This design was run with a modified .lib file in place of the original IHP SG13G2 PDK's. Gate delays, capacitances and power were changed (see the excerpt below), so these are not the results of the original IHP SG13G2. The PDK's .lef, .gds and wire RC files are unchanged.

<file path="config.mk">
export PLATFORM = ihp-sg13g2
export DESIGN_NAME = wb_regfile_flat
export DESIGN_NICKNAME = d
export VERILOG_FILES = /design/src/rtl/wb_regfile_if.sv /design/src/rtl/wb_regfile.sv /design/src/flat_wrapper.sv
export SDC_FILE = /design/constraint.sdc
export NUM_CORES = 2
export LEC_CHECK = 0
export BUFFER_PORTS_ARGS = -buffer_cell sg13g2_buf_2
export CORE_UTILIZATION = 60
export DETAILED_ROUTE_END_ITERATION = 16
export LIB_FILES = /design/modified/sg13g2_stdcell_typ_1p20V_25C.lib
export PLACE_DENSITY = 0.81
export SYNTH_ARGS = -nofsm -noshare
export SYNTH_HDL_FRONTEND = slang
export SYNTH_SLANG_ARGS = --single-unit
export TNS_END_PERCENT = 1
</file>
<file path="constraint.sdc">
create_clock -name clk -period 1.5 [get_ports clk]
set_input_delay 0.15 -clock clk [delete_from_list [all_inputs] [get_ports clk]]
set_output_delay 0.15 -clock clk [all_outputs]
set_load 0.005 [all_outputs]
</file>
<file path="src/rtl/wb_regfile_if.sv">
// wb_regfile_if
//   Bus bundle between the MEM/WB pipe register / decode stage and the
//   write-back register file.
//   slave  modport : used by wb_regfile (write-back inputs, read requests in;
//                    read data, forwarding value, write strobe, counter out)
//   master modport : used by the driving side (pipeline or testbench)
//
//   Signals:
//     wb_valid, wb_reg_write, wb_mem_to_reg  write-back control
//     data_in_a (memory), data_in_b (ALU)    write-back data candidates
//     rd_in                                  destination register index
//     rd_en_a/rs_a, rd_en_b/rs_b             read-port enables and addresses
//     rdata_a, rdata_b                       registered read data
//     wb_data, wb_we                         combinational forwarding value/strobe
//     wr_count                               committed register write counter
interface wb_regfile_if #(
    parameter int DATA_W = 32,
    parameter int ADDR_W = 5,
    parameter int CNT_W  = 32
);
    logic              wb_valid;
    logic              wb_reg_write;
    logic              wb_mem_to_reg;
    logic [DATA_W-1:0] data_in_a;
    logic [DATA_W-1:0] data_in_b;
    logic [ADDR_W-1:0] rd_in;
    logic              rd_en_a;
    logic [ADDR_W-1:0] rs_a;
    logic              rd_en_b;
    logic [ADDR_W-1:0] rs_b;
    logic [DATA_W-1:0] rdata_a;
    logic [DATA_W-1:0] rdata_b;
    logic [DATA_W-1:0] wb_data;
    logic              wb_we;
    logic [CNT_W-1:0]  wr_count;

    modport slave (
        input  wb_valid, wb_reg_write, wb_mem_to_reg,
        input  data_in_a, data_in_b, rd_in,
        input  rd_en_a, rs_a, rd_en_b, rs_b,
        output rdata_a, rdata_b, wb_data, wb_we, wr_count
    );

    modport master (
        output wb_valid, wb_reg_write, wb_mem_to_reg,
        output data_in_a, data_in_b, rd_in,
        output rd_en_a, rs_a, rd_en_b, rs_b,
        input  rdata_a, rdata_b, wb_data, wb_we, wr_count
    );
endinterface

</file>
<file path="src/rtl/wb_regfile.sv">
// wb_regfile
//   Write-back end of the MEM/WB stage. Selects the write-back value (memory
//   or ALU), commits it to a 2**ADDR_W x DATA_W integer register file, and
//   serves two registered read ports with write-to-read bypass. Register 0
//   always reads as zero. Counts committed writes (wraps silently).
//
//   Ports:
//     clk      rising-edge clock
//     rst      asynchronous active-low reset; clears registers, read data
//              and the write counter
//     bus      wb_regfile_if.slave (write-back inputs, read ports, wb_data,
//              wb_we, wr_count)
//
//   Optional: define WB_REGFILE_DEBUG_EN to add
//     dbg_addr (in)  / dbg_data (out): combinational, unbypassed peek at
//     regs[dbg_addr]; index 0 returns 0.
module wb_regfile #(
    parameter int DATA_W = 32,
    parameter int ADDR_W = 5,
    parameter int CNT_W  = 32
) (
    input  logic              clk,
    input  logic              rst,
    wb_regfile_if.slave       bus
`ifdef WB_REGFILE_DEBUG_EN
    ,
    input  logic [ADDR_W-1:0] dbg_addr,
    output logic [DATA_W-1:0] dbg_data
`endif
);

    localparam int DEPTH = 2 ** ADDR_W;

    logic [DATA_W-1:0] regs_q [DEPTH];
    logic [DATA_W-1:0] regs_d [DEPTH];
    logic [DATA_W-1:0] rdata_a_q, rdata_a_d;
    logic [DATA_W-1:0] rdata_b_q, rdata_b_d;
    logic [CNT_W-1:0]  wr_count_q, wr_count_d;

    logic [DATA_W-1:0] wb_data;
    logic              wb_we;

    // Valid gates everything, so X on rd_in/data in an empty slot never
    // reaches the array or the counter.
    assign wb_data = bus.wb_mem_to_reg ? bus.data_in_a : bus.data_in_b;
    assign wb_we   = bus.wb_valid & bus.wb_reg_write & (bus.rd_in != '0);

    always_comb begin
        regs_d = regs_q;
        if (wb_we) begin
            regs_d[bus.rd_in] = wb_data;
        end
    end

    // Read ports: x0 forced to zero, same-cycle write bypassed to the reader.
    always_comb begin
        rdata_a_d = rdata_a_q;
        if (bus.rd_en_a) begin
            if (bus.rs_a == '0) begin
                rdata_a_d = '0;
            end else if (wb_we && (bus.rs_a == bus.rd_in)) begin
                rdata_a_d = wb_data;
            end else begin
                rdata_a_d = regs_q[bus.rs_a];
            end
        end
    end

    always_comb begin
        rdata_b_d = rdata_b_q;
        if (bus.rd_en_b) begin
            if (bus.rs_b == '0) begin
                rdata_b_d = '0;
            end else if (wb_we && (bus.rs_b == bus.rd_in)) begin
                rdata_b_d = wb_data;
            end else begin
                rdata_b_d = regs_q[bus.rs_b];
            end
        end
    end

    always_comb begin
        wr_count_d = wr_count_q;
        if (wb_we) begin
            wr_count_d = wr_count_q + CNT_W'(1);
        end
    end

    always_ff @(posedge clk or negedge rst) begin
        if (!rst) begin
            for (int unsigned i = 0; i < DEPTH; i++) begin
                regs_q[i] <= '0;
            end
            rdata_a_q  <= '0;
            rdata_b_q  <= '0;
            wr_count_q <= '0;
        end else begin
            regs_q     <= regs_d;
            rdata_a_q  <= rdata_a_d;
            rdata_b_q  <= rdata_b_d;
            wr_count_q <= wr_count_d;
        end
    end

    assign bus.wb_data  = wb_data;
    assign bus.wb_we    = wb_we;
    assign bus.rdata_a  = rdata_a_q;
    assign bus.rdata_b  = rdata_b_q;
    assign bus.wr_count = wr_count_q;

`ifdef WB_REGFILE_DEBUG_EN
    assign dbg_data = (dbg_addr == '0) ? '0 : regs_q[dbg_addr];
`endif

endmodule

</file>
<file path="src/flat_wrapper.sv">
// flat-port wrapper written by rule: the top's interface ports become plain ports
module wb_regfile_flat 
#(
    parameter int DATA_W = 32,
    parameter int ADDR_W = 5,
    parameter int CNT_W  = 32
)
  (clk, rst, bus_wb_valid, bus_wb_reg_write, bus_wb_mem_to_reg, bus_data_in_a, bus_data_in_b, bus_rd_in, bus_rd_en_a, bus_rs_a, bus_rd_en_b, bus_rs_b, bus_rdata_a, bus_rdata_b, bus_wb_data, bus_wb_we, bus_wr_count);
  wb_regfile_if #(.DATA_W(DATA_W), .ADDR_W(ADDR_W), .CNT_W(CNT_W)) bus_i ();
  input  logic clk;
  input  logic rst;
  input wire logic [$bits(bus_i.wb_valid)-1:0] bus_wb_valid;
  input wire logic [$bits(bus_i.wb_reg_write)-1:0] bus_wb_reg_write;
  input wire logic [$bits(bus_i.wb_mem_to_reg)-1:0] bus_wb_mem_to_reg;
  input wire logic [$bits(bus_i.data_in_a)-1:0] bus_data_in_a;
  input wire logic [$bits(bus_i.data_in_b)-1:0] bus_data_in_b;
  input wire logic [$bits(bus_i.rd_in)-1:0] bus_rd_in;
  input wire logic [$bits(bus_i.rd_en_a)-1:0] bus_rd_en_a;
  input wire logic [$bits(bus_i.rs_a)-1:0] bus_rs_a;
  input wire logic [$bits(bus_i.rd_en_b)-1:0] bus_rd_en_b;
  input wire logic [$bits(bus_i.rs_b)-1:0] bus_rs_b;
  output wire logic [$bits(bus_i.rdata_a)-1:0] bus_rdata_a;
  output wire logic [$bits(bus_i.rdata_b)-1:0] bus_rdata_b;
  output wire logic [$bits(bus_i.wb_data)-1:0] bus_wb_data;
  output wire logic [$bits(bus_i.wb_we)-1:0] bus_wb_we;
  output wire logic [$bits(bus_i.wr_count)-1:0] bus_wr_count;
  assign bus_i.wb_valid = bus_wb_valid;
  assign bus_i.wb_reg_write = bus_wb_reg_write;
  assign bus_i.wb_mem_to_reg = bus_wb_mem_to_reg;
  assign bus_i.data_in_a = bus_data_in_a;
  assign bus_i.data_in_b = bus_data_in_b;
  assign bus_i.rd_in = bus_rd_in;
  assign bus_i.rd_en_a = bus_rd_en_a;
  assign bus_i.rs_a = bus_rs_a;
  assign bus_i.rd_en_b = bus_rd_en_b;
  assign bus_i.rs_b = bus_rs_b;
  assign bus_rdata_a = bus_i.rdata_a;
  assign bus_rdata_b = bus_i.rdata_b;
  assign bus_wb_data = bus_i.wb_data;
  assign bus_wb_we = bus_i.wb_we;
  assign bus_wr_count = bus_i.wr_count;
  wb_regfile #(.DATA_W(DATA_W), .ADDR_W(ADDR_W), .CNT_W(CNT_W)) u_core (.clk(clk), .rst(rst), .bus(bus_i));
endmodule
</file>
<file path="ihp-sg13g2_excerpts/config.mk">
# Some lines of ihp-sg13g2/config.mk
# The design's config.mk overrides what is set with ?=.
export DONT_USE_CELLS += \
sg13g2_lgcp_1 \
sg13g2_sighold \
sg13g2_slgcp_1 \
sg13g2_dfrbp_2
export CORE_MARGIN ?= 17.5
export PLACE_DENSITY ?= 0.65
export MIN_ROUTING_LAYER    ?= Metal2
export MAX_ROUTING_LAYER    ?= Metal5
</file>
<file path="ihp-sg13g2_excerpts/tech.lef">
# Some lines of ihp-sg13g2/lef/sg13g2_tech.lef
LAYER Metal1
  TYPE ROUTING ;
  DIRECTION HORIZONTAL ;
  PITCH 0.42 ;
  WIDTH 0.16 ;
END Metal1
LAYER Metal2
  TYPE ROUTING ;
  DIRECTION VERTICAL ;
  PITCH 0.48 ;
  WIDTH 0.20 ;
END Metal2
LAYER Metal3
  TYPE ROUTING ;
  DIRECTION HORIZONTAL ;
  PITCH 0.42 ;
  WIDTH 0.20 ;
END Metal3
LAYER Metal4
  TYPE ROUTING ;
  DIRECTION VERTICAL ;
  PITCH 0.48 ;
  WIDTH 0.20 ;
END Metal4
LAYER Metal5
  TYPE ROUTING ;
  DIRECTION HORIZONTAL ;
  PITCH 0.42 ;
  WIDTH 0.20 ;
END Metal5
# Some lines of ihp-sg13g2/lef/sg13g2_stdcell.lef
SITE CoreSite
  CLASS CORE ;
  SIZE 0.48 BY 3.78 ;
END CoreSite
</file>
<file path="ihp-sg13g2_excerpts/setRC.tcl">
# Some lines of ihp-sg13g2/setRC.tcl
# kohm/um and pF/um, for estimates until the routed wires are extracted.
set_layer_rc -layer Metal2 -resistance 2.53519E-03 -capacitance 1.69121E-04
set_layer_rc -layer Metal3 -resistance 1.54329E-03 -capacitance 1.82832E-04
set_layer_rc -layer Metal4 -resistance 6.31424E-04 -capacitance 1.66454E-04
set_layer_rc -layer Metal5 -resistance 6.84051E-04 -capacitance 8.57431E-05
set_wire_rc -signal -resistance 2.07259E-03 -capacitance 1.73072E-04
set_wire_rc -clock -resistance 2.48603E-03 -capacitance 1.44812E-04
</file>
<file path="ihp-sg13g2_excerpts/modified/cells.lib">
/* modified .lib (not the original values) */
/* Excerpt of the modified library that the flow read. Cells: for some kinds of gate, the type with
   the most instances after synthesis. It also covers part of the worst setup path after layout.
   Delay tables are given for some arcs of that path, cut to the rows and columns near its slews and
   loads. Where several tables fit an arc's edges, the slowest sets its delay; tables that set no
   delay on this path are left out. The other tables are samples, cut to their first index points.
   Other cells, attributes and tables are omitted. */
/* /design/modified/sg13g2_stdcell_typ_1p20V_25C.lib (modified) */
library (sg13g2_stdcell_typ_1p20V_25C) {
  delay_model : table_lookup;
  capacitive_load_unit (1,pf);
  leakage_power_unit : "1pW";
  time_unit : "1ns";
  voltage_unit : "1V";
  nom_voltage : 1.2;
  power_lut_template (POWER_7x7ds1) {
    variable_1 : input_transition_time;
    variable_2 : total_output_net_capacitance;
  }
  lu_table_template (TIMING_DELAY_7x7ds1) {
    variable_1 : input_net_transition;
    variable_2 : total_output_net_capacitance;
  }
  power_lut_template (passive_POWER_7x1ds1) {
    variable_1 : input_transition_time;
  }
  cell (sg13g2_a21oi_1) {
    area : 9.072;
    cell_leakage_power : 129.359;
    pin (Y) {
      direction : "output";
      function : "!((A1*A2)+B1)";
      internal_power () {
        related_pin : "B1";
        rise_power (POWER_7x7ds1) {
          index_1 ("0.0186, 0.0966, 0.174");
          index_2 ("0.001, 0.0234, 0.039");
          values ( \
            "0.00229297, 0.00275047, 0.00270826", \
            "0.00223219, 0.00249601, 0.00254512", \
            "0.00238965, 0.00241774, 0.00247858" \
          );
        }
      }
    }
    pin (A1) {
      direction : "input";
      capacitance : 0.00304406;
      rise_capacitance : 0.00301578;
      fall_capacitance : 0.00307234;
    }
    pin (A2) {
      direction : "input";
      capacitance : 0.00307998;
      rise_capacitance : 0.00312678;
      fall_capacitance : 0.00303319;
    }
    pin (B1) {
      direction : "input";
      capacitance : 0.00290707;
      rise_capacitance : 0.00297829;
      fall_capacitance : 0.00283587;
    }
  }
  cell (sg13g2_a22oi_1) {
    area : 10.8486;
    pin (Y) {
      direction : "output";
      function : "!((A1*A2)+(B1*B2))";
      timing () {
        related_pin : "B2";
        timing_sense : negative_unate;
        timing_type : combinational;
        when : "(A1 * !A2)";
        cell_fall (TIMING_DELAY_7x7ds1) {
          index_1 ("0.0186, 0.0966");
          index_2 ("0.001, 0.0234, 0.039");
          values ( \
            "0.0249139, 0.0925258, 0.138627", \
            "0.0430922, 0.122702, 0.169301" \
          );
        }
      }
    }
    pin (A1) {
      direction : "input";
      capacitance : 0.00313465;
      rise_capacitance : 0.00311138;
      fall_capacitance : 0.00315792;
    }
    pin (A2) {
      direction : "input";
      capacitance : 0.00312665;
      rise_capacitance : 0.00317853;
      fall_capacitance : 0.00307477;
    }
    pin (B1) {
      direction : "input";
      capacitance : 0.00306825;
      rise_capacitance : 0.0032068;
      fall_capacitance : 0.00292971;
    }
    pin (B2) {
      direction : "input";
      capacitance : 0.00304554;
      rise_capacitance : 0.00310958;
      fall_capacitance : 0.00298152;
    }
  }
  cell (sg13g2_and2_1) {
    area : 9.072;
    cell_leakage_power : 130.73;
    pin (X) {
      direction : "output";
      function : "(A*B)";
      timing () {
        related_pin : "A";
        timing_sense : positive_unate;
        timing_type : combinational;
        cell_rise (TIMING_DELAY_7x7ds1) {
          index_1 ("0.0186, 0.0966");
          index_2 ("0.001, 0.0234");
          values ( \
            "0.0583418, 0.118872", \
            "0.0866687, 0.148056" \
          );
        }
      }
    }
    pin (A) {
      direction : "input";
      capacitance : 0.00241543;
      rise_capacitance : 0.00241715;
      fall_capacitance : 0.0024137;
    }
    pin (B) {
      direction : "input";
      capacitance : 0.00240931;
      rise_capacitance : 0.00246002;
      fall_capacitance : 0.0023586;
    }
  }
  cell (sg13g2_buf_1) {
    area : 7.2576;
    cell_leakage_power : 83.8409;
    pin (X) {
      direction : "output";
      function : "A";
      timing () {
        related_pin : "A";
        timing_sense : positive_unate;
        timing_type : combinational;
        cell_rise (TIMING_DELAY_7x7ds1) {
          index_1 ("0.0966, 0.174, 0.3294");
          index_2 ("0.0234, 0.039, 0.0648");
          values ( \
            "0.0969982, 0.125369, 0.172048", \
            "0.111006, 0.139323, 0.186081", \
            "0.131758, 0.160021, 0.206568" \
          );
        }
      }
    }
    pin (A) {
      direction : "input";
      capacitance : 0.00172018;
      rise_capacitance : 0.00174247;
      fall_capacitance : 0.00169788;
    }
  }
  cell (sg13g2_buf_2) {
    area : 9.072;
    pin (X) {
      direction : "output";
      function : "A";
      timing () {
        related_pin : "A";
        timing_sense : positive_unate;
        timing_type : combinational;
        cell_rise (TIMING_DELAY_7x7ds1) {
          index_1 ("0.0186, 0.0966, 0.174");
          index_2 ("0.001, 0.0468");
          values ( \
            "0.0364444, 0.0820313", \
            "0.0607805, 0.10707", \
            "0.0765265, 0.123779" \
          );
        }
      }
    }
    pin (A) {
      direction : "input";
      capacitance : 0.00199064;
      rise_capacitance : 0.00202388;
      fall_capacitance : 0.0019574;
    }
  }
  cell (sg13g2_dfrbpq_1) {
    area : 48.9888;
    cell_leakage_power : 525.831;
    pin (Q) {
      direction : "output";
      function : "IQ";
      timing () {
        related_pin : "CLK";
        timing_sense : non_unate;
        timing_type : rising_edge;
        cell_rise (TIMING_DELAY_7x7ds1) {
          index_1 ("0.0186, 0.0966");
          index_2 ("0.001, 0.0234, 0.039");
          values ( \
            "0.151623, 0.214909, 0.256926", \
            "0.188067, 0.251911, 0.29404" \
          );
        }
      }
    }
    pin (CLK) {
      direction : "input";
      capacitance : 0.00296356;
      rise_capacitance : 0.0031772;
      fall_capacitance : 0.0027143;
      internal_power () {
        rise_power (passive_POWER_7x1ds1) {
          index_1 ("0.0186, 0.0966, 0.174");
          values ( \
            "0.0148027, 0.0142851, 0.0143204" \
          );
        }
      }
    }
    pin (D) {
      direction : "input";
      capacitance : 0.00151899;
      rise_capacitance : 0.0015082;
      fall_capacitance : 0.0015298;
    }
    pin (RESET_B) {
      direction : "input";
      capacitance : 0.00544273;
      rise_capacitance : 0.00545335;
      fall_capacitance : 0.00543387;
    }
    ff (IQ,IQN) {
      clear : "RESET_B'";
      clocked_on : "CLK";
      next_state : "D";
    }
  }
  cell (sg13g2_inv_1) {
    area : 5.4432;
    cell_leakage_power : 50.4026;
    pin (Y) {
      direction : "output";
      function : "!(A)";
      timing () {
        related_pin : "A";
        timing_sense : negative_unate;
        timing_type : combinational;
        cell_rise (TIMING_DELAY_7x7ds1) {
          index_1 ("0.0186, 0.0966, 0.174");
          index_2 ("0.001, 0.0234, 0.039");
          values ( \
            "0.0162461, 0.0670686, 0.101228", \
            "0.0314684, 0.100629, 0.13615", \
            "0.0390728, 0.127214, 0.166877" \
          );
        }
      }
    }
    pin (A) {
      direction : "input";
      capacitance : 0.00321154;
      rise_capacitance : 0.0032695;
      fall_capacitance : 0.0031536;
    }
  }
  cell (sg13g2_mux4_1) {
    area : 38.1024;
    cell_leakage_power : 311.533;
    pin (X) {
      direction : "output";
      function : "(A0*(!S0*!S1))+(A1*(S0*!S1))+(A2*(!S0*S1))+(A3*(S0*S1))";
      timing () {
        related_pin : "A0";
        timing_sense : positive_unate;
        timing_type : combinational;
        cell_rise (TIMING_DELAY_7x7ds1) {
          index_1 ("0.0186, 0.0966");
          index_2 ("0.001, 0.0234, 0.039");
          values ( \
            "0.10312, 0.162881, 0.196606", \
            "0.127834, 0.187697, 0.221435" \
          );
        }
      }
      internal_power () {
        related_pin : "S1";
        rise_power (POWER_7x7ds1) {
          index_1 ("0.0186, 0.0966, 0.174");
          index_2 ("0.001, 0.0234, 0.039");
          values ( \
            "0.0113034, 0.0117582, 0.0118277", \
            "0.0117494, 0.0123003, 0.0123364", \
            "0.0121628, 0.0125794, 0.0126888" \
          );
        }
      }
    }
    pin (A0) {
      direction : "input";
      capacitance : 0.00244851;
      rise_capacitance : 0.00248677;
      fall_capacitance : 0.00241025;
    }
    pin (A1) {
      direction : "input";
      capacitance : 0.00242857;
      rise_capacitance : 0.00246448;
      fall_capacitance : 0.00239267;
    }
    pin (A2) {
      direction : "input";
      capacitance : 0.00244732;
      rise_capacitance : 0.00248406;
      fall_capacitance : 0.00241058;
    }
    pin (A3) {
      direction : "input";
      capacitance : 0.00250167;
      rise_capacitance : 0.00253738;
      fall_capacitance : 0.00246595;
    }
    pin (S0) {
      direction : "input";
      capacitance : 0.00725893;
      rise_capacitance : 0.00865098;
      fall_capacitance : 0.00586687;
    }
    pin (S1) {
      direction : "input";
      capacitance : 0.00441588;
      rise_capacitance : 0.0044645;
      fall_capacitance : 0.00436726;
    }
  }
  cell (sg13g2_nand2_1) {
    area : 7.2576;
    cell_leakage_power : 55.247;
    pin (Y) {
      direction : "output";
      function : "!(A*B)";
      timing () {
        related_pin : "B";
        timing_sense : negative_unate;
        timing_type : combinational;
        cell_fall (TIMING_DELAY_7x7ds1) {
          index_1 ("0.0186, 0.0966");
          index_2 ("0.0234, 0.039, 0.0648");
          values ( \
            "0.0858773, 0.128546, 0.199069", \
            "0.11059, 0.153784, 0.224481" \
          );
        }
      }
    }
    pin (A) {
      direction : "input";
      capacitance : 0.00297251;
      rise_capacitance : 0.00301547;
      fall_capacitance : 0.00292955;
    }
    pin (B) {
      direction : "input";
      capacitance : 0.00306746;
      rise_capacitance : 0.00318891;
      fall_capacitance : 0.00294601;
    }
  }
  cell (sg13g2_nand3_1) {
    area : 9.072;
    pin (Y) {
      direction : "output";
      function : "!(A*B*C)";
      timing () {
        related_pin : "A";
        timing_sense : negative_unate;
        timing_type : combinational;
        cell_rise (TIMING_DELAY_7x7ds1) {
          index_1 ("0.0186, 0.0966, 0.174");
          index_2 ("0.001, 0.0234");
          values ( \
            "0.0171645, 0.0598894", \
            "0.0330271, 0.0886866", \
            "0.0408985, 0.11157" \
          );
        }
      }
    }
    pin (A) {
      direction : "input";
      capacitance : 0.00296616;
      rise_capacitance : 0.00300321;
      fall_capacitance : 0.00292911;
    }
    pin (B) {
      direction : "input";
      capacitance : 0.00309977;
      rise_capacitance : 0.00320836;
      fall_capacitance : 0.00299119;
    }
    pin (C) {
      direction : "input";
      capacitance : 0.00306855;
      rise_capacitance : 0.00319326;
      fall_capacitance : 0.00294383;
    }
  }
  cell (sg13g2_nor2_1) {
    area : 7.2576;
    cell_leakage_power : 63.0219;
    pin (Y) {
      direction : "output";
      function : "!(A+B)";
      timing () {
        related_pin : "B";
        timing_sense : negative_unate;
        timing_type : combinational;
        cell_rise (TIMING_DELAY_7x7ds1) {
          index_1 ("0.0966, 0.174, 0.3294");
          index_2 ("0.0234, 0.039, 0.0648");
          values ( \
            "0.201156, 0.290447, 0.437736", \
            "0.234085, 0.32465, 0.471869", \
            "0.291917, 0.391846, 0.543748" \
          );
        }
      }
    }
    pin (A) {
      direction : "input";
      capacitance : 0.00261498;
      rise_capacitance : 0.00259047;
      fall_capacitance : 0.00263949;
    }
    pin (B) {
      direction : "input";
      capacitance : 0.00251039;
      rise_capacitance : 0.00257378;
      fall_capacitance : 0.00244699;
    }
  }
  cell (sg13g2_o21ai_1) {
    area : 9.072;
    cell_leakage_power : 92.4472;
    pin (Y) {
      direction : "output";
      function : "!((A1+A2)*B1)";
      timing () {
        related_pin : "A1";
        timing_sense : negative_unate;
        timing_type : combinational;
        cell_rise (TIMING_DELAY_7x7ds1) {
          index_1 ("0.0186, 0.0966");
          index_2 ("0.001, 0.0234");
          values ( \
            "0.0447838, 0.14983", \
            "0.0638834, 0.171541" \
          );
        }
      }
    }
    pin (A1) {
      direction : "input";
      capacitance : 0.00313554;
      rise_capacitance : 0.00322169;
      fall_capacitance : 0.0030494;
    }
    pin (A2) {
      direction : "input";
      capacitance : 0.00310676;
      rise_capacitance : 0.00328061;
      fall_capacitance : 0.0029329;
    }
    pin (B1) {
      direction : "input";
      capacitance : 0.00298496;
      rise_capacitance : 0.00306865;
      fall_capacitance : 0.00290127;
    }
  }
  cell (sg13g2_or2_1) {
    area : 9.072;
    cell_leakage_power : 89.6181;
    pin (X) {
      direction : "output";
      function : "(A+B)";
      timing () {
        related_pin : "A";
        timing_sense : positive_unate;
        timing_type : combinational;
        cell_rise (TIMING_DELAY_7x7ds1) {
          index_1 ("0.0186, 0.0966");
          index_2 ("0.001, 0.0234, 0.039");
          values ( \
            "0.0529847, 0.115001, 0.155828", \
            "0.0879186, 0.150426, 0.191303" \
          );
        }
      }
    }
    pin (A) {
      direction : "input";
      capacitance : 0.0025675;
      rise_capacitance : 0.00255767;
      fall_capacitance : 0.00257732;
    }
    pin (B) {
      direction : "input";
      capacitance : 0.002389;
      rise_capacitance : 0.00244292;
      fall_capacitance : 0.00233508;
    }
  }
  cell (sg13g2_xnor2_1) {
    area : 14.5152;
    cell_leakage_power : 200.61;
    pin (Y) {
      direction : "output";
      function : "!(A^B)";
      timing () {
        related_pin : "A";
        timing_sense : non_unate;
        timing_type : combinational;
        cell_rise (TIMING_DELAY_7x7ds1) {
          index_1 ("0.0186, 0.0966, 0.174");
          index_2 ("0.001, 0.0234");
          values ( \
            "0.041341, 0.141675", \
            "0.0622727, 0.166123", \
            "0.0752759, 0.187239" \
          );
        }
      }
    }
    pin (A) {
      direction : "input";
      capacitance : 0.00494718;
      rise_capacitance : 0.00497638;
      fall_capacitance : 0.00491797;
    }
    pin (B) {
      direction : "input";
      capacitance : 0.00447771;
      rise_capacitance : 0.00449646;
      fall_capacitance : 0.00445897;
    }
  }
}
</file>
Results with the modified .lib:
Word-level counts from Yosys, hierarchy flattened
Index checks and enable logic that the tools add are counted.
{"block": "classes", "n_addsub": 1, "magnitude_cmp": 4, "eq_ne": 2, "muxes": 14, "bitwise_logic": 5, "n_reduce_logical": 6}
{"op": "$bwmux 1024", "count": 1}
{"op": "$bmux 32 s5", "count": 2}
{"op": "$mux 32", "count": 10}
{"op": "$demux 32 s5", "count": 1}
{"op": "$add 32x1->32 const B", "count": 1}
{"op": "$ge 6x6->1 const B", "count": 3}
{"op": "$not 5->6", "count": 3}
{"op": "$eq 5x5->1", "count": 2}
{"op": "$logic_not 5->1", "count": 2}
{"op": "$lt 6x1->1 const B", "count": 1}
{"op": "$reduce_bool 5->1", "count": 1}
{"op": "$logic_and 1x1->1", "count": 3}
{"op": "$and 1x1->1", "count": 2}
{"block": "totals", "reg_bits": 1120, "input_bits": 86, "out_inout_bits": 129, "word_cells": 67}

Depth between registers and ports, before layout
{"block": "logic_depth", "ltp_word": 6, "mapped_depth": 12, "depth_no_buf": 6}

Worst setup path before layout
OpenSTA, ideal clock, no wires.
{"block": "synth_timing", "kind": "register -> register", "from": "reg u_core.wr_count_q[4] (netlist: u_core.bus.wr_count[4])", "to": "reg u_core.wr_count_q[30] (netlist: u_core.bus.wr_count[30])", "setup_time_ps": 116, "t_arrival_ps": 972, "required_time_ps": 1384, "setup_slack_ps": 411, "stages_incl_launch_ff": 11, "path_buffers": 4, "synth_period_minus_slack_ps": 1089, "path_cell_list": "dfrbpq_1 -> buf_8 -> and2_2 -> buf_8 -> and3_2 -> nand4_1 -> buf_4 -> nor4_2 -> buf_8 -> nand4_1 -> xnor2_1"}
{"block": "synth_via", "elab_chain_cells": 1}
{"element": "from (decl)", "line": "wb_regfile.sv:38", "text": "logic [CNT_W-1:0] wr_count_q, wr_count_d;"}
{"element": "from (signal assigned)", "line": "wb_regfile.sv:101", "text": "wr_count_q <= wr_count_d;"}
{"element": "$add 32x1->32", "line": "wb_regfile.sv:85", "text": "wr_count_d = wr_count_q + CNT_W'(1);"}
No other way between the ends.
A chain may end at the register's enable or synchronous reset.

Worst setup path after layout
{"block": "layout_timing", "from": "in bus_wb_reg_write", "to": "reg u_core.rdata_b_q[31] (netlist: u_core.bus.rdata_b[31])"}
{"block": "layout_via", "elab_chain_cells": 5}
{"element": "from (decl)", "line": "flat_wrapper.sv:13", "text": "input wire logic [$bits(bus_i.wb_reg_write)-1:0] bus_wb_reg_write;"}
{"element": "$and 1x1->1 (2 in a row)", "line": "wb_regfile.sv:46", "text": "assign wb_we = bus.wb_valid & bus.wb_reg_write & (bus.rd_in != '0);"}
{"element": "$logic_and 1x1->1", "line": "wb_regfile.sv:74", "text": "end else if (wb_we && (bus.rs_b == bus.rd_in)) begin"}
{"element": "$mux 32", "line": "wb_regfile.sv:74"}
{"element": "$mux 32", "line": "wb_regfile.sv:72", "text": "if (bus.rs_b == '0) begin"}
{"element": "to (signal assigned)", "line": "wb_regfile.sv:100", "text": "rdata_b_q <= rdata_b_d;"}
{"element": "to (decl)", "line": "wb_regfile.sv:37", "text": "logic [DATA_W-1:0] rdata_b_q, rdata_b_d;"}
No other way between the ends.

The excerpt's cells in the synthesized netlist
{"cell_type": "dfrbpq_1", "count": 1088, "total_area_um2": 53299.8}
{"cell_type": "nor2_1", "count": 1017, "total_area_um2": 7381.0}
{"cell_type": "a21oi_1", "count": 955, "total_area_um2": 8663.8}
{"cell_type": "mux4_1", "count": 397, "total_area_um2": 15126.7}
{"cell_type": "o21ai_1", "count": 311, "total_area_um2": 2821.4}
{"cell_type": "buf_1", "count": 296, "total_area_um2": 2148.2}
{"cell_type": "buf_2", "count": 293, "total_area_um2": 2658.1}
{"cell_type": "nand2_1", "count": 238, "total_area_um2": 1727.3}
{"cell_type": "a22oi_1", "count": 149, "total_area_um2": 1616.4}
{"cell_type": "nand3_1", "count": 68, "total_area_um2": 616.9}
{"cell_type": "inv_1", "count": 57, "total_area_um2": 310.3}
{"cell_type": "and2_1", "count": 35, "total_area_um2": 317.5}
{"cell_type": "xnor2_1", "count": 26, "total_area_um2": 377.4}
{"cell_type": "or2_1", "count": 20, "total_area_um2": 181.4}
{"cell_type": "types not in the excerpt (23)", "count": 638, "total_area_um2": 8513.2}
{"cell_type": "all cells", "count": 5588, "total_area_um2": 105759.4}

Slew, load and delay along the final worst setup path
With extracted wires. A load is pins plus wire; the timer also models wire resistance, so a delay can differ from the table's value at that load.
{"block": "layout_launch", "kind": "input -> register", "port_arrival_ns": 0.1500}
{"cell_type": "buf_2", "arc": "A->X", "edge_in_out": "rise->rise", "wire_delay_in_ns": 0.0000, "input_transition_ns": 0.0000, "fanout": 2, "output_load_pF": 0.0130, "arc_delay_ns": 0.0425, "t_out_ns": 0.1925}
{"cell_type": "nand2_1", "arc": "B->Y", "edge_in_out": "rise->fall", "wire_delay_in_ns": 0.0002, "input_transition_ns": 0.0236, "fanout": 6, "output_load_pF": 0.0439, "arc_delay_ns": 0.1424, "t_out_ns": 0.3351}
{"cell_type": "nor4_2", "arc": "A->Y", "edge_in_out": "fall->rise", "wire_delay_in_ns": 0.0020, "input_transition_ns": 0.1694, "fanout": 3, "output_load_pF": 0.0175, "arc_delay_ns": 0.2500, "t_out_ns": 0.5871}
{"cell_type": "nand2_2", "arc": "B->Y", "edge_in_out": "rise->fall", "wire_delay_in_ns": 0.0003, "input_transition_ns": 0.2006, "fanout": 4, "output_load_pF": 0.0675, "arc_delay_ns": 0.1704, "t_out_ns": 0.7578}
{"cell_type": "nor2_1", "arc": "B->Y", "edge_in_out": "fall->rise", "wire_delay_in_ns": 0.0004, "input_transition_ns": 0.1483, "fanout": 2, "output_load_pF": 0.0361, "arc_delay_ns": 0.2961, "t_out_ns": 1.0543}
{"cell_type": "buf_1", "arc": "A->X", "edge_in_out": "rise->rise", "wire_delay_in_ns": 0.0000, "input_transition_ns": 0.3078, "fanout": 6, "output_load_pF": 0.0519, "arc_delay_ns": 0.1790, "t_out_ns": 1.2333}
{"cell_type": "buf_1", "arc": "A->X", "edge_in_out": "rise->rise", "wire_delay_in_ns": 0.0021, "input_transition_ns": 0.1404, "fanout": 5, "output_load_pF": 0.0242, "arc_delay_ns": 0.1063, "t_out_ns": 1.3417}
{"cell_type": "a22oi_1", "arc": "B2->Y", "edge_in_out": "rise->fall", "wire_delay_in_ns": 0.0003, "input_transition_ns": 0.0686, "fanout": 1, "output_load_pF": 0.0156, "arc_delay_ns": 0.0855, "t_out_ns": 1.4275}
{"cell_type": "nand3_1", "arc": "A->Y", "edge_in_out": "fall->rise", "wire_delay_in_ns": 0.0003, "input_transition_ns": 0.0839, "fanout": 1, "output_load_pF": 0.0098, "arc_delay_ns": 0.0513, "t_out_ns": 1.4791}
{"block": "layout_path_end", "t_arrival_ns": 1.4793, "required_time_ns": 1.6116, "setup_slack_ns": 0.1323}

Results with the modified .lib:
==> run summary <==
TritonRoute pass-1 iters - 5
WL Metal2 - 125.7 mm
DP Worst Slack - -0.1250 ns
R2r endpoint - u_core.bus.wr_count[21]$_DFFE_PN0P_
Drt wl/cell - 48.04 um
Initial Util - 0.6063
Sequential-to-total area share from yosys stat - 0.5040
CTS Buffer Depth - 4
Most frequent cell on the critical path - buf_1
Post-synth top area share - 0.5040
Number of global-route vias before repair - 50875
Final worst-path cycle share - 0.9118
Setup ws final - 0.1323 ns
Largest net degree at the start of global routing - 17
CP Capture Type - register
Fin crit period - 1.368 ns
Total track usage - 0.1906
Cell depth of the worst min-delay path - 4
Hpwl dp - 240.0 mm
Max-fanout violation count - 1
Crit path max-delay cell type - nor2_1
PwrDens - 883.3 mW/mm^2
Core Area - 0.1744 mm^2
Number of buffers and inverters on the critical path - 3
Die Area - 0.2069 mm^2
CP arrival - 1.48 ns
Die width - 454.9 um
Worst-skew pair later-pin latency - 0.25 ns
R2R cell count - 8
Critical path required time - 1.61 ns
Worst Hold Class - input port to register
Clk_skew - 0.02226 ns
WL Metal3 - 140.3 mm
Endpoint, Worst Hold - u_core.regs_q[308]$_DFFE_PN0P_
Synth area leaders - dfrbpq_1, mux4_1, a21oi_1, nor2_1, o21ai_1
Routed wl Metal4 - 41.45 mm
Synth Register Bits - 1088
Sw Share - 0.1661
Resize count post-CTS - 0
Hold Buf Count CTS - 1
Die height - 454.9 um
Final Max Slew Viols - 0
Share of layout cells above drive strength 1 - 0.1007
# nets final - 6654
Vias/cell - 8.271
Layout fillers - 7292
Yosys top cell by area - dfrbpq_1
Max FO, Critical Path - 6
Drt drc - 0
Rows - 110
Worst-path cell chain - buf_2 > nand2_1 > nor4_2 > nand2_2 > nor2_1 > buf_1 > buf_1 > a22oi_1 > nand3_1
Combinational fraction of design power - 0.125
P_leak - 5232 nW
Max-cap violations - 0
Postcts setup bufs - 0
Net switching power - 17.58 mW
Grt total ovfl - 0
RD Place Congestion - 0.6337
Delay-heaviest family, CP - simple AND/OR/NAND/NOR gates
Outcome - finished, violations left
I/O pin total - 215
Slew HR - 0.7950
Startpoint types - input port
Syn nets - 5674
Post-DRT Antenna Nets - 0
Clock transition at path regs - 0.02 ns
# Taps - 0
Clock network power share - 0.261
Core Util, Final - 0.6872
Synth warn - 1
Final Hold Viols - 0
Clock sink total - 1088
Slowest stage delay, CP - 0.30 ns
First-pass GRT wire length - 445.4 mm
Post-synthesis instance area - 0.1058 mm^2
Overall routed net length - 315.8 mm
Final number of setup-violating endpoints - 0
Internal Dissipation - 88.30 mW
Failing checks - fanout limit
Top routing layer in use - Metal5
CTS tree - done
Antenna violations before repair - 1
Sequential share of power - 0.614
Reg2reg setup slack - 0.30 ns
Synthesized instance count - 5588
N_diodes - 0
DR vias - 54374
Area Growth Syn to Fin - 13.34%
Fmax - 0.7311 GHz
RSZ-0062 raised after global routing - no
Yosys cell types - 37
Syn avg cell area - 18.93 um^2
TritonCTS Buffers - 185
Max IR drop VDD - 16540 uV
HP Start - bus_data_in_a[20]
Worst Tran Pin Value - 0.5140 ns
IO Port Bufs - 214
CTS Root Cell - buf_16
1st-iter DRT viols - 6514
H-tree levels - 5
Reg2reg start - u_core.bus.wr_count[4]$_DFFE_PN0P_
Worst setup path category - input port to register
==> metal layers <==
| metal | global-route usage | up-vias |
|---|---|---|
| Metal1 | - | 23149 |
| Metal2 | 0.4200 | 25753 |
| Metal3 | 0.3065 | 4991 |
| Metal4 | 0.03560 | 481 |
| Metal5 | 0.01214 | - |
==> per-stage QoR <==
stage	instances	hold slack [ns]	TNS, ns	cell area, um^2	power [mW]
final	6574	0.1842	0	119900	105.9
after global routing	6574	0.09133	0	119900	107.5
after CTS	6574	0.05351	0	119900	105.0
after detailed placement	6380	0.2430	-0.9757	111100	77.61
after global placement	6380	0.2408	-0.3199	111100	76.99
after floorplan	5588	0.2360	0	105800	73.18
==> worst max-delay path by stage <==
stage	start	end	slack (ns)	depth (start not counted)
global route	bus_wb_reg_write	u_core.bus.wr_count[21]$_DFFE_PN0P_	0.11	10
detailed placement	bus_wb_reg_write	u_core.bus.wr_count[21]$_DFFE_PN0P_	-0.13	10
CTS	bus_wb_reg_write	u_core.bus.wr_count[21]$_DFFE_PN0P_	0.20	10
finish	bus_wb_reg_write	u_core.bus.rdata_b[31]$_DFFE_PN0P_	0.13	9
floorplan	u_core.bus.wr_count[4]$_DFFE_PN0P_	u_core.bus.wr_count[30]$_DFFE_PN0P_	0.41	10
global placement	bus_wb_reg_write	u_core.bus.wr_count[21]$_DFFE_PN0P_	-0.09	10
==> placed cells by master (no fill, tap or decap), drive strengths merged <==
cell type and instances:
buf 1653, dfrbpq 1088, nor2 1019, a21oi 955
mux4 397, o21ai 311, nand2 239, mux2 149
a22oi 149, nand2b 113, a221oi 77, nor2b 71
nand3 68, inv 60, and2 36, nor4 36
nor3 32, nand4 26, xnor2 26, or2 20
xor2 14, a21o 11, and3 11, or3 5
or4 4, and4 2, nand3b 1, dlygate4sd3 1
==> worst register-to-register path, stage by stage (launching register included) <==
cell	delay (ns)
dfrbpq_1	0.21
and2_2	0.12
and3_2	0.13
nand4_1	0.14
nor4_2	0.15
buf_1	0.11
buf_1	0.07
nand4_1	0.08
xnor2_1	0.08
==> kinds of logic (layout without fill, tap and decap cells) <==
family / Yosys count / in the layout / synth area share
AND/OR/NAND/NOR: 1683 / 1683 / 0.1255
AO/OA/AOI/OAI: 1503 / 1503 / 0.1358
flip-flops: 1088 / 1088 / 0.5040
buffers and inverters: 728 / 1714 / 0.06063
multiplexers: 546 / 546 / 0.1686
XOR/XNOR: 40 / 40 / 0.005490
==> flip-flops by register name, indices dropped and copies added (netlist names) <==
signal	count
u_core.regs_q	992
u_core.bus.rdata_a	32
u_core.bus.rdata_b	32
u_core.bus.wr_count	32
==> synth_stat cells <==
master       n
mux4_1     397
nor4_1      30
nor4_2       6
nand2_1    238
and2_1      35
inv_1       57
a22oi_1    149
and3_2       1
nand3b_1     1
mux2_1     149
xnor2_1     26
a221oi_1    77
or3_1        5
nor2b_1     71
o21ai_1    311
buf_1      296
inv_2        3
xor2_1      14
buf_4       65
a21o_1      11
and2_2       1
buf_2      293
nor3_1      31
and4_1       2
buf_8       14
nand2b_1   113
or2_1       20
nand4_1     26
a21oi_1    955
and3_1      10
nor2_2       2
nor2_1    1017
nand2_2      1
or4_1        4
nand3_1     68
nor3_2       1
dfrbpq_1  1088
==> power groups by stage <==
stage	Combinational, mW	Sequential [mW]	Clock [mW]
6_report	13.2	65.0	27.6
5_1_grt	13.9	65.3	28.4
4_1_cts	12.9	64.8	27.3
3_5_place_dp	12.6	65.0	0
3_3_place_gp	12.2	64.8	0
2_1_floorplan	9.44	63.7	0
==> layout make-up <==
class / instances / area [um^2] / area share
clock buffer: 193 / 8754 / 0.07303
timing repair buffer: 1461 / 11440 / 0.09540
inverter: 60 / 332.0 / 0.002770
multi-input combinational: 3772 / 46050 / 0.3842
sequential: 1088 / 53300 / 0.4446
(Power assumes the default switching activity.)
